$ cat src/rtl/mem_port_arbiter.sv
// mem_port_arbiter: shares one single-ported memory between the fetch stage
// and the MEM stage. MEM stage has fixed priority. It sequences a variable-latency
// req/ready access, returns registered data with one-cycle valid pulses,
// and aborts an access that waits too long (sticky err).
module mem_port_arbiter #(
  parameter int ADDR_W  = 32,
  parameter int DATA_W  = 32,
  parameter int TIMEOUT = 255
) (
  input  logic              clk,
  input  logic              rst,
  // fetch port
  input  logic              ireq,
  input  logic [ADDR_W-1:0] iaddr,
  output logic [DATA_W-1:0] irdata,
  output logic              ivalid,
  output logic              istall,
  // MEM-stage port
  input  logic              dreq,
  input  logic              dwe,
  input  logic [ADDR_W-1:0] daddr,
  input  logic [DATA_W-1:0] dwdata,
  output logic [DATA_W-1:0] drdata,
  output logic              dvalid,
  output logic              dstall,
  // memory side
  output logic              mem_req,
  output logic              mem_we,
  output logic [ADDR_W-1:0] mem_addr,
  output logic [DATA_W-1:0] mem_wdata,
  input  logic              mem_ready,
  input  logic [DATA_W-1:0] mem_rdata,
  output logic              err
);

  typedef enum logic [1:0] {IDLE, BUSY_I, BUSY_D} state_t;

  // A 16-bit counter covers the full legal TIMEOUT range.
  localparam int                CNT_W   = 16;
  localparam logic [CNT_W-1:0]  CNT_ONE = CNT_W'(1);
  // The abort fires on the edge where the count would reach TIMEOUT.
  localparam logic [CNT_W-1:0]  CNT_TOP = CNT_W'(TIMEOUT - 1);

  state_t              state_q, state_d;
  logic [CNT_W-1:0]    cnt_q, cnt_d;
  logic [DATA_W-1:0]   irdata_q, irdata_d;
  logic [DATA_W-1:0]   drdata_q, drdata_d;
  logic                ivalid_q, ivalid_d;
  logic                dvalid_q, dvalid_d;
  logic                mem_req_q, mem_req_d;
  logic                mem_we_q, mem_we_d;
  logic [ADDR_W-1:0]   mem_addr_q, mem_addr_d;
  logic [DATA_W-1:0]   mem_wdata_q, mem_wdata_d;
  logic                err_q, err_d;

  logic busy, done, abort, arb_en;
  logic i_elig, d_elig;

  // Completion/abort qualifiers and per-requester eligibility for this edge.
  always_comb begin
    busy   = (state_q != IDLE);
    done   = busy & mem_ready;
    abort  = busy & ~mem_ready & (cnt_q >= CNT_TOP);
    // Re-arbitrate in IDLE or on a completion; never on an abort edge.
    arb_en = (state_q == IDLE) | done;
    // A requester finishing on this edge still holds its req, so mask it
    // out until its valid pulse has been seen.
    d_elig = dreq & ~dvalid_q & ~(done & (state_q == BUSY_D));
    i_elig = ireq & ~ivalid_q & ~(done & (state_q == BUSY_I));
  end

  // Next-state and registered-output computation.
  always_comb begin
    state_d     = state_q;
    cnt_d       = cnt_q;
    irdata_d    = irdata_q;
    drdata_d    = drdata_q;
    ivalid_d    = 1'b0;
    dvalid_d    = 1'b0;
    mem_req_d   = mem_req_q;
    mem_we_d    = mem_we_q;
    mem_addr_d  = mem_addr_q;
    mem_wdata_d = mem_wdata_q;
    err_d       = err_q;

    case (state_q)
      BUSY_I: begin
        if (mem_ready) begin
          irdata_d = mem_rdata;
          ivalid_d = 1'b1;
          cnt_d    = '0;
        end else if (abort) begin
          irdata_d  = '0;
          ivalid_d  = 1'b1;
          err_d     = 1'b1;
          cnt_d     = '0;
          state_d   = IDLE;
          mem_req_d = 1'b0;
          mem_we_d  = 1'b0;
        end else begin
          cnt_d = cnt_q + CNT_ONE;
        end
      end
      BUSY_D: begin
        // mem_we_q still holds the access type latched at grant.
        if (mem_ready) begin
          if (!mem_we_q) drdata_d = mem_rdata;
          dvalid_d = 1'b1;
          cnt_d    = '0;
        end else if (abort) begin
          if (!mem_we_q) drdata_d = '0;
          dvalid_d  = 1'b1;
          err_d     = 1'b1;
          cnt_d     = '0;
          state_d   = IDLE;
          mem_req_d = 1'b0;
          mem_we_d  = 1'b0;
        end else begin
          cnt_d = cnt_q + CNT_ONE;
        end
      end
      default: ;
    endcase

    if (arb_en) begin
      if (d_elig) begin
        state_d     = BUSY_D;
        mem_req_d   = 1'b1;
        mem_we_d    = dwe;
        mem_addr_d  = daddr;
        mem_wdata_d = dwdata;
      end else if (i_elig) begin
        state_d    = BUSY_I;
        mem_req_d  = 1'b1;
        mem_we_d   = 1'b0;
        mem_addr_d = iaddr;
      end else begin
        state_d   = IDLE;
        mem_req_d = 1'b0;
        mem_we_d  = 1'b0;
      end
    end
  end

  // State and output registers; reset abandons any access in flight.
  always_ff @(posedge clk or posedge rst) begin
    if (rst) begin
      state_q     <= IDLE;
      cnt_q       <= '0;
      irdata_q    <= '0;
      drdata_q    <= '0;
      ivalid_q    <= 1'b0;
      dvalid_q    <= 1'b0;
      mem_req_q   <= 1'b0;
      mem_we_q    <= 1'b0;
      mem_addr_q  <= '0;
      mem_wdata_q <= '0;
      err_q       <= 1'b0;
    end else begin
      state_q     <= state_d;
      cnt_q       <= cnt_d;
      irdata_q    <= irdata_d;
      drdata_q    <= drdata_d;
      ivalid_q    <= ivalid_d;
      dvalid_q    <= dvalid_d;
      mem_req_q   <= mem_req_d;
      mem_we_q    <= mem_we_d;
      mem_addr_q  <= mem_addr_d;
      mem_wdata_q <= mem_wdata_d;
      err_q       <= err_d;
    end
  end

  assign irdata    = irdata_q;
  assign ivalid    = ivalid_q;
  assign drdata    = drdata_q;
  assign dvalid    = dvalid_q;
  assign mem_req   = mem_req_q;
  assign mem_we    = mem_we_q;
  assign mem_addr  = mem_addr_q;
  assign mem_wdata = mem_wdata_q;
  assign err       = err_q;

  // Stalls are the only combinational outputs: request pending, no valid yet.
  assign istall = ireq & ~ivalid_q;
  assign dstall = dreq & ~dvalid_q;

endmodule

$ cat config.mk
export PLATFORM = asap7
export DESIGN_NAME = mem_port_arbiter
export DESIGN_NICKNAME = d
export VERILOG_FILES = /design/src/rtl/mem_port_arbiter.sv
export SDC_FILE = /design/constraint.sdc
export NUM_CORES = 1
export LEC_CHECK = 0
export ABC_AREA = 1
export BUFFER_PORTS_ARGS = -buffer_cell BUFx2_ASAP7_75t_R
export CAP_MARGIN = 20
export CORE_ASPECT_RATIO = 1.25
export CORE_UTILIZATION = 50
export CORNER = BC
export CTS_CLUSTER_SIZE = 24
export DETAILED_ROUTE_END_ITERATION = 7
export HOLD_SLACK_MARGIN = 6.0
export PLACE_DENSITY = 0.79
export SLEW_MARGIN = 15
export SYNTH_ARGS = -nofsm -noshare
export SYNTH_HDL_FRONTEND = slang
export SYNTH_SLANG_ARGS = --single-unit
$ cat constraint.sdc
# times in ps, capacitances in fF
create_clock -name clk -period 795 [get_ports clk]
set_input_delay 79.5 -clock clk [delete_from_list [all_inputs] [get_ports clk]]
set_output_delay 79.5 -clock clk [all_outputs]
set_load 2 [all_outputs]
Word level (Yosys, flattened, before mapping)
Index checks and enable logic that the tools add are counted.

$add $sub $neg: 1. $lt $le $gt $ge: 1. Equal/unequal tests: 3. Multiplexer cells: 28. Bitwise operators: 16. Reduce and logical (&&, ||, !) cells: 13.

Operators with widths (count): 2-to-1 mux 32 bit (8); 2-to-1 mux 16 bit (2); adder 16 x 1 -> 16 bit, second input constant (1); greater-or-equal comparator 16 x 8 -> 1 bit, second input constant (1); 2-to-1 mux 1 bit (13); 2-to-1 mux 2 bit (5); nonzero test 2 bit (5); AND 1 bit (9); AND reduction 3 bit (3); inverter 1 bit (6); AND reduction 2 bit (3); == test 2 x 1 -> 1 bit, second input constant (1); == test 2 bit, second input constant (1); logical NOT 2 bit (1); != test 2 x 1 -> 1 bit, second input constant (1); OR reduction 2 bit (1); OR 1 bit (1).

Register bits: 151. Input bits: 134. Output and inout port bits: 135. Logic and storage cells: 73.

Longest topological paths before layout
Gate-level depths: netlist of the first run.

Word-level depth: 8. Gate-level depth with buffers: 10. Mapped depth without buffers: 8.

Least setup slack after synthesis of the first run
No wires, ideal clock.

Path type: input-to-reg. From: input mem_ready. To: register mem_addr_q[10], in the netlist mem_addr[10]. Library setup time: 14.7 ps. Arrival time: 224.7 ps. Data required time: 780.3 ps. Path slack: 555.6 ps. Stages on the path: 10. Path buffers: 3. Cell sequence: BUFx3 -> INVx3 -> OA21x2 -> INVx3 -> NAND2x2 -> NAND2x2 -> BUFx6f -> BUFx6f -> NOR2x1 -> AO21x1.

Word-level cells in the longest chain between the ends: 6. Elaborated cells on any way between the ends: 11. Classes of those cells: mux (1); bitwise (8); reduce/logical (2).

RTL lines: start, declared (RTL line 31) `input logic mem_ready,`; AND 1 bit (*) (RTL line 62) `done = busy & mem_ready;`; AND 1 bit (on tied branches) (RTL line 69, 68); inverter 1 bit (on tied branches) (RTL line 69, 68); AND 1 bit (on tied branches) (RTL line 69, 68); nonzero test 2 bit (no source line); AND reduction 2 bit (no source line); end signal, assigned (RTL line 168) `mem_addr_q <= mem_addr_d;`; end, declared (RTL line 52) `logic [ADDR_W-1:0] mem_addr_q, mem_addr_d;`.

Mark *: on every way between the ends. The rest lies on a longest branch, timed or not. A chain may end at the register's enable or synchronous reset.

Final worst setup path of the first run
From: input mem_ready. To: register mem_addr_q[19], in the netlist mem_addr[19].

The elaborated chain is that of the path after synthesis.

==> out/results.ini, run 1 <==
[run_status]
status = finished, final reports clean

[drt]
drt-initial-drc-count = 213
wl_per_cell_microns = 1.88
routed-wl-m4_microns = 250
drt-vias-per-instance = 6.29
wirelength_microns = 2450
wl_m3_microns = 1280
via_count = 8214
dr.pass1.iters = 4
wl_m2_microns = 752
antenna_left = 0
drc = 0

[place]
port_buffers = 268
hpwl_microns = 1800
placed_cell_area_sq_um = 133
place.gp.congestion = 0.577
dp_slack_ps = 332

[cells_and_area]
num-nets-final = 1306
layout-drive-gt1-share = 0.278
area_growth_syn_to_layout_pct = 29.1
fin_area_sq_um = 138
antenna_cells = 0
final_cell_mix = BUFx2, INVx1, DFFASRHQNx1, TIEHIx1, AO21x1
final_common_cell = BUFx2

[die]
rows = 60
dieArea_sq_um = 276
core_area_sq_um = 211
die_w_microns = 15.1
floorplan.initialDensity = 0.506
die_h_microns = 18.3
ios = 269

[sta]
whs_ps = 25.6
layout_setup_ws_ps = 348
worst_slew_pin_slew_ps = 252
fmax_ghz = 2.24
min_period_ps = 447
relSlewSlack = 0.212
post-route-period-util = 0.563
setup_tns_ps = 0
setup_viol = 0
clock_skew_ps = 5.30
rsz0062_at_grt = no
hold_violations = 0
finalMaxSlewViolations = 0

[clock_network]
cts_tree = built
ctsResizeCount = 0
clock-root-buffer = BUFx4
postCtsSetupBuffers = 0
clock_sinks = 151
cts_buffer_depth = 2
cts_htree_levels = 4
cts_made_buffers = 17
cts_hold_buf = 0
path_clk_slew_ps = 12
clkLatencyLatePin_ps = 63

[pwr]
p_per_area_nw_per_um2 = 10500
total_power_w = 0.00144
ir_worst_vdd_mv = 2.84
p_leak_nw = 60.2

[synthesis]
ys_types = 25
yosysSeqAreaShare = 0.536
syn-cell-area_sq_um = 107
syn_inst = 781
yosysTopAreaCell = DFFASRHQNx1
yosysTopAreaCellShare = 0.536
ys_seq_elements = 151
synth.area.top_cells = DFFASRHQNx1, AO21x1, AND3x1
yosysWarnings = 1
postSynthAreaPerCell_sq_um = 0.137

[worst_setup_path]
crit_fanout = 65
cpMaxStageDelayCell = NAND2x2
critPathKind = in2reg
critPathArrivalTime_ps = 500
endpoint_kind = flip-flop
cp.required_ps = 848
slowest_delay_ps = 105
cp-start-kind = input port
cp_cell_sequence = BUFx2, INVx3, OA21x2, INVx3, NAND2x2, NAND2x2, NOR2x1, AO21x1

[global_route]
grt_start_max_net_pins = 127
grt_overflow = 0
grt_pass1_wl_microns = 3860
grt_usage = 0.107
first_global_vias = 7930

[flow_run]
drv_cap = 0

[min_path]
hold_path.class = in2async

-- sequential cells by signal (all words and copies together) (netlist names) --
signal     cells
mem_addr      32
mem_wdata     32
state_q        2
mem_we         1
cnt_q         16
drdata        32
ivalid         1
dvalid         1
err            1
mem_req        1
irdata        32
-- metrics by stage --
stage / instances / utilization
2_1_floorplan: 931 / -
3_3_place_gp: 1273 / 0.629
3_5_place_dp: 1273 / 0.629
4_1_cts: 1305 / 0.654
5_1_grt: 1305 / 0.654
6_report: 1305 / 0.654
-- synth_stat cells, drive strengths merged --
| library cell | count |
|---|---|
| OAI21 | 37 |
| AND3 | 103 |
| OR2 | 1 |
| AOI21 | 1 |
| NAND2 | 22 |
| AOI211 | 1 |
| OAI22 | 2 |
| OR4 | 32 |
| OA21 | 1 |
| BUF | 48 |
| AND2 | 9 |
| TIEHI | 1 |
| DFFASRHQN | 151 |
| INV | 182 |
| NOR2 | 55 |
| AO21 | 132 |
| XOR2 | 3 |
-- logic make-up (layout without fill, tap and decap cells) --
| logic type | count (synthesis) | count (layout) | synth area share |
|---|---|---|---|
| AND/OR/NAND/NOR | 222 | 222 | 0.191 |
| XOR/XNOR | 3 | 3 | 0.00451 |
| flip-flops | 151 | 151 | 0.536 |
| other | 1 | 151 | 0.000410 |
| AO/OA/AOI/OAI | 174 | 174 | 0.155 |
| buffers and inverters | 230 | 484 | 0.113 |
-- final timing paths --
| path | startpoint | slack (ps) | endpoint | cells past startpoint |
|---|---|---|---|---|
| setup / recovery | mem_ready | 348 | mem_addr[19]$_DFFE_PP0P_ | 8 |
| hold reg to reg | mem_we$_DFFE_PP0P_ | 37 | mem_we$_DFFE_PP0P_ | 1 |
| max in group asynchronous | rst | 633 | drdata[20]$_DFFE_PP0P_ | 3 |
| min in group clk | dwe | 28 | mem_we$_DFFE_PP0P_ | 3 |
| setup reg to reg | state_q[0]$_DFFE_PP0P_ | 365 | mem_addr[19]$_DFFE_PP0P_ | 8 |
| hold / removal | rst | 26 | mem_wdata[17]$_DFFE_PP0P_ | 2 |
-- worst max-delay path, delay by kind of cell --
| kind | cells | cell delay [ps] |
|---|---|---|
| AO/OA/AOI/OAI | 2 | 55 |
| AND/OR/NAND/NOR | 3 | 165 |
| buffers and inverters | 3 | 120 |
-- metal layers --
layer,global-route usage,share of wire,vias to the layer above
M2,0.214,0.31,4293
M4,0.0320,0.10,195
M5,0.0478,0.069,0
M3,0.231,0.52,628
M7,0,0,-
M6,0,0,0
M1,-,-,3098
-- power by group --
part,switching [W],internal (W)
logic,0.000363,0.000281
clock network,0.000114,0.000161
registers,0.0000761,0.000449
-- area by class of cell --
type                            instances  area (sq um)
Tap cell                              120          3.50
Multi-Input combinational cell        399          37.4
Fill cell                            1163          73.0
Tie cell                              151          6.60
Clock buffer                           24          4.46
Clock inverter                          8         0.714
Timing Repair Buffer                  270          19.8
Inverter                              182          8.11
Sequential cell                       151          57.2
Power figures use the tool's default switching activity.
==> run 2: changes to the inputs <==
ABC_AREA = 0   (was 1)
PLACE_DENSITY = 0.8   (was 0.79)
clock period = 450 ps   (was 795 ps; I/O delays follow)
==> run 2 against run 1 <==
Compared with the run above:
- via count increased by 2.8%
- cell area increased by 2.4%
- area after synthesis decreased by 4.6%
- critical endpoint is now mem_addr[0]$_DFFE_PP0P_
==> out/results.ini, run 2 <==
[clock_network]
cts_htree_levels = 4
clock-root-buffer = BUFx4
cts_made_buffers = 17
ctsResizeCount = 0
path_clk_slew_ps = 14
cts_buffer_depth = 2
clock_sinks = 151
cts_tree = built
cts_hold_buf = 65
clkLatencyLatePin_ps = 62
postCtsSetupBuffers = 0

[sta]
finalMaxSlewViolations = 0
clock_skew_ps = 3.50
hold_violations = 0
min_period_ps = 289
setup_viol = 0
fmax_ghz = 3.46
relSlewSlack = 0.504
post-route-period-util = 0.643
whs_ps = 8.12
setup_tns_ps = 0
worst_slew_pin_slew_ps = 159
rsz0062_at_grt = no

[die]
dieArea_sq_um = 265
die_w_microns = 14.8
core_area_sq_um = 199
ios = 269
floorplan.initialDensity = 0.512
rows = 58
die_h_microns = 18.0

[global_route]
first_global_vias = 7789
grt_pass1_wl_microns = 3840
grt_start_max_net_pins = 73
grt_overflow = 0
grt_usage = 0.113

[drt]
wirelength_microns = 2510
dr.pass1.iters = 4
wl_per_cell_microns = 1.93
via_count = 8442
drt-initial-drc-count = 313
drt-vias-per-instance = 6.50
antenna_left = 0
drc = 0

[worst_setup_path]
path_buf_inv = 1
endpoint_kind = flip-flop
cp_cell_sequence = AND2x4, AO21x1, BUFx3, NAND2x1, AND2x2, AOI21x1
cp-start-kind = flip-flop
critPathArrivalTime_ps = 341
cp_top_family = simple AND/OR/NAND/NOR gates
reg2reg_setup_slack_ps = 161
cpMaxStageDelayCell = AND2x2
cp.required_ps = 502
slowest_delay_ps = 60
crit_fanout = 32
critPathKind = reg2reg

[synthesis]
ys_types = 28
yosysWarnings = 1
yosysTopAreaCell = DFFASRHQNx1
postSynthAreaPerCell_sq_um = 0.148
yosysSeqAreaShare = 0.562
synth-main-ff-cell = DFFASRHQNx1
async_flop_share = 1.00
yosysTopAreaCellShare = 0.562
syn-cell-area_sq_um = 102
synth.most_common_cell = INVx1
synthTopCellsByCount = INVx1, DFFASRHQNx1, AO32x1
syn_inst = 687
synth.area.top_cells = DFFASRHQNx1, AO32x1, INVx1
ys_seq_elements = 151

[run_status]
status = finished, final reports clean

[cells_and_area]
final_common_cell = BUFx2
final_cell_mix = BUFx2, INVx1, DFFASRHQNx1, TIEHIx1, AO32x1
instances_no_fill = 1299
num-nets-final = 1304
area_growth_syn_to_layout_pct = 38.5
antenna_cells = 0
layout-drive-gt1-share = 0.407

[place]
hpwl_microns = 1770
port_buffers = 268
place.gp.congestion = 0.583
dpl.cell_count = 1180

[pwr]
total_power_w = 0.00264
ir_worst_vdd_mv = 6.71
p_leak_nw = 61.0
p_per_area_nw_per_um2 = 18700

[flow_run]
drv_cap = 0

[min_path]
hold_path.class = in2reg

## run 2: layer usage
metal,vias to the layer above,wire length (microns),GRT usage
M1,3093,-,-
M2,4394,733,0.249
M3,805,1210,0.223
M4,150,419,0.0447
M5,0,143,0.0421
M6,0,0,0
M7,-,0,0
## run 2: power by group
group          internal [W]  leakage [nW]  switching, W
clock network      0.000252          4.72      0.000235
logic              0.000568          38.8      0.000654
registers          0.000815          17.4      0.000117
total               0.00163          61.0       0.00101
## run 2: through the flow
| step | util | setup slack (ps) | area [sq um] |
|---|---|---|---|
| after floorplan | - | 122 | 108 |
| after global placement | 0.645 | 171 | 128 |
| after detailed placement | 0.645 | 166 | 128 |
| after CTS | 0.701 | 166 | 139 |
| after global routing | 0.710 | 152 | 141 |
| final | 0.710 | 161 | 141 |
## run 2: layout make-up
cell class,count,area [sq um]
inverter,175,7.68
timing repair buffer,362,26.9
sequential,151,57.2
multi-input combinational,312,33.0
tap,116,3.38
tie,151,6.60
clock inverter,14,2.76
clock buffer,18,3.60
fill,938,57.6
## run 2: worst register-to-register path: stages (launching register included)
cell         delay (ps)
DFFASRHQNx1          60
AND2x4               24
AO21x1               42
BUFx3                39
NAND2x1              16
AND2x2               61
AOI21x1              38
## run 2: logic make-up after synthesis
logic type / after synthesis / synth area share
xor gates and xnor gates: 5 / 0.00788
and+or+nand+nor: 82 / 0.0730
buffers and inverters: 223 / 0.114
other: 1 / 0.000430
AOI/OAI and AO/OA: 225 / 0.243
DFF: 151 / 0.562
## run 2: final timing paths
kind / to / from / cells after the start
setup / recovery: mem_addr[0]$_DFFE_PP0P_ / state_q[0]$_DFFE_PP0P_ / 6
hold / removal: mem_addr[13]$_DFFE_PP0P_ / iaddr[13] / 4
setup reg to reg: mem_addr[0]$_DFFE_PP0P_ / state_q[0]$_DFFE_PP0P_ / 6
hold reg to reg: mem_addr[16]$_DFFE_PP0P_ / mem_addr[16]$_DFFE_PP0P_ / 1
max in group asynchronous: mem_addr[26]$_DFFE_PP0P_ / rst / 4
min in group asynchronous: drdata[12]$_DFFE_PP0P_ / rst / 3
==> run 3: changes to the inputs <==
CORE_UTILIZATION = 47   (was 50)
PLACE_DENSITY = 0.78   (was 0.8)
clock period = 245 ps   (was 450 ps; I/O delays follow)
==> run 3 against run 2 <==
Compared with the run above:
- global-route usage rose by 0.72 points
- setup slack got worse by 160 ps
- non-clock buffer count rose by 287
- register-to-register slack got worse by 160 ps
- maximum frequency rose by 20%
- first-iteration DRC count fell by 13%
- sequential share of layout area fell by 5.3 points
- worst hold slack improved by 1.6 ps
- count of clock-buffer cells in the layout rose by 1
- cell area rose by 15%
- critical path depth fell by 1
- largest cell class unchanged
==> out/results.ini, run 3 (synthesized netlist as in run 2, its figures left out) <==
[cells_and_area]
final_cell_mix = BUFx2, INVx1, DFFASRHQNx1, TIEHIx1, AO32x1
area_growth_syn_to_layout_pct = 59.4
fin_area_sq_um = 162
num-nets-final = 1591
final_common_cell = BUFx2
antenna_cells = 0
layout-drive-gt1-share = 0.522
instances_no_fill = 1590

[die]
die_h_microns = 18.5
floorplan.initialDensity = 0.479
dieArea_sq_um = 280
die_w_microns = 15.2
rows = 60
ios = 269
core_area_sq_um = 213

[global_route]
grt_usage = 0.120
grt_start_max_net_pins = 70
grt_pass1_wl_microns = 4370
grt_overflow = 0
first_global_vias = 9026

[flow_run]
drv_cap = 0

[worst_setup_path]
path_buf_inv = 0
critPathKind = reg2reg
cp_top_family = compound AO/OA/AOI/OAI gates
cp-start-kind = flip-flop
endpoint_kind = flip-flop
critPathArrivalTime_ps = 288
cp_cell_sequence = AND2x4, AO21x1, AO32x2, OA211x2, AOI21x1
crit_fanout = 33
slowest_delay_ps = 61
cp.required_ps = 292
cpMaxStageDelayCell = DFFASRHQNx1

[place]
place.gp.congestion = 0.580
dpl.cell_count = 1195
placed_cell_area_sq_um = 130
dp_slack_ps = 13.4
port_buffers = 268
hpwl_microns = 1760

[sta]
setup_viol = 0
relSlewSlack = 0.522
hold_violations = 0
min_period_ps = 242
post-route-period-util = 0.986
fmax_ghz = 4.14
worst_slew_pin_slew_ps = 153
clock_skew_ps = 3.73
layout_setup_ws_ps = 3.39
finalMaxSlewViolations = 0

[drt]
drt-vias-per-instance = 6.34
via_count = 10087
wl_per_cell_microns = 1.93
drt-initial-drc-count = 273
antenna_left = 0
drc = 0
wirelength_microns = 3070
dr.pass1.iters = 4

[clock_network]
postCtsSetupBuffers = 0
clkLatencyLatePin_ps = 62
clock_sinks = 151
cts_tree = built
cts_htree_levels = 4
clock-root-buffer = BUFx4
cts_made_buffers = 17
cts_buffer_depth = 2
ctsResizeCount = 0
path_clk_slew_ps = 16

[pwr]
p_per_area_nw_per_um2 = 32500
ir_worst_vdd_mv = 9.35
p_leak_nw = 74.3

[run_status]
status = finished, final reports clean

[min_path]
hold_path.class = in2reg

-- run 3: changes by cell type in the layout (fill, tap and decap cells not counted), sizes merged --
cell	change
BUF	+288
INV	-1
-- run 3: layer usage --
metal	part of all wire	track usage	wire, microns	vias up
M7	0	0	0	-
M6	0	0	0	0
M5	0.056	0.0434	172	0
M4	0.15	0.0538	475	192
M3	0.52	0.252	1590	1037
M2	0.27	0.241	830	5191
M1	-	-	-	3667
-- run 3: what timing repair did --
item / 4_1_cts / 5_1_grt
endpoints found under the hold margin: 170 / 33
endpoints found under the setup margin: 0 / 5
hold buffers: 246 / 117
-- run 3: cell type report --
cell class | instances | area, sq um
multi-input combinational | 312 | 33.0
clock buffer | 19 | 3.72
sequential | 151 | 57.2
fill | 808 | 50.2
tie | 151 | 6.60
tap | 120 | 3.50
inverter | 175 | 7.68
timing repair buffer | 649 | 48.0
clock inverter | 13 | 2.67
-- run 3: through the flow --
step / TNS (ps) / hold slack, ps / power (W) / utilization
after global routing: -0.00117 / 8.12 / 0.00543 / 0.764
after floorplan: 0 / 29.0 / 0.00337 / -
after global placement: 0 / 39.2 / 0.00395 / 0.609
after detailed placement: 0 / 39.5 / 0.00397 / 0.609
final: 0 / 9.76 / 0.00528 / 0.764
after CTS: 0 / -13.1 / 0.00518 / 0.724
-- run 3: power by group --
part	switching, W	internal (W)	total (W)
Combinational	0.00135	0.00132	0.00267
Clock	0.000436	0.000469	0.000905
Sequential	0.000216	0.00150	0.00171
Total	0.00200	0.00328	0.00528
-- run 3: path summary, 6_finish.rpt --
path,from,end,slack (ps),cells past startpoint
worst min-delay path,dwdata[14],mem_wdata[14]$_DFFE_PP0P_,10,5
max in group asynchronous,rst,irdata[2]$_DFFE_PP0P_,144,6
worst max register to register,state_q[0]$_DFFE_PP0P_,mem_addr[0]$_DFFE_PP0P_,3,5
worst max-delay path,state_q[0]$_DFFE_PP0P_,mem_addr[0]$_DFFE_PP0P_,3,5
min in group asynchronous,rst,state_q[0]$_DFFE_PP0P_,14,5
worst min register to register,mem_addr[25]$_DFFE_PP0P_,mem_addr[25]$_DFFE_PP0P_,40,1
-- run 3: worst min-delay path: stages --
cell    delay (ps)
BUFx2           10
BUFx2           12
BUFx2           12
OA21x2          15
BUFx2           12
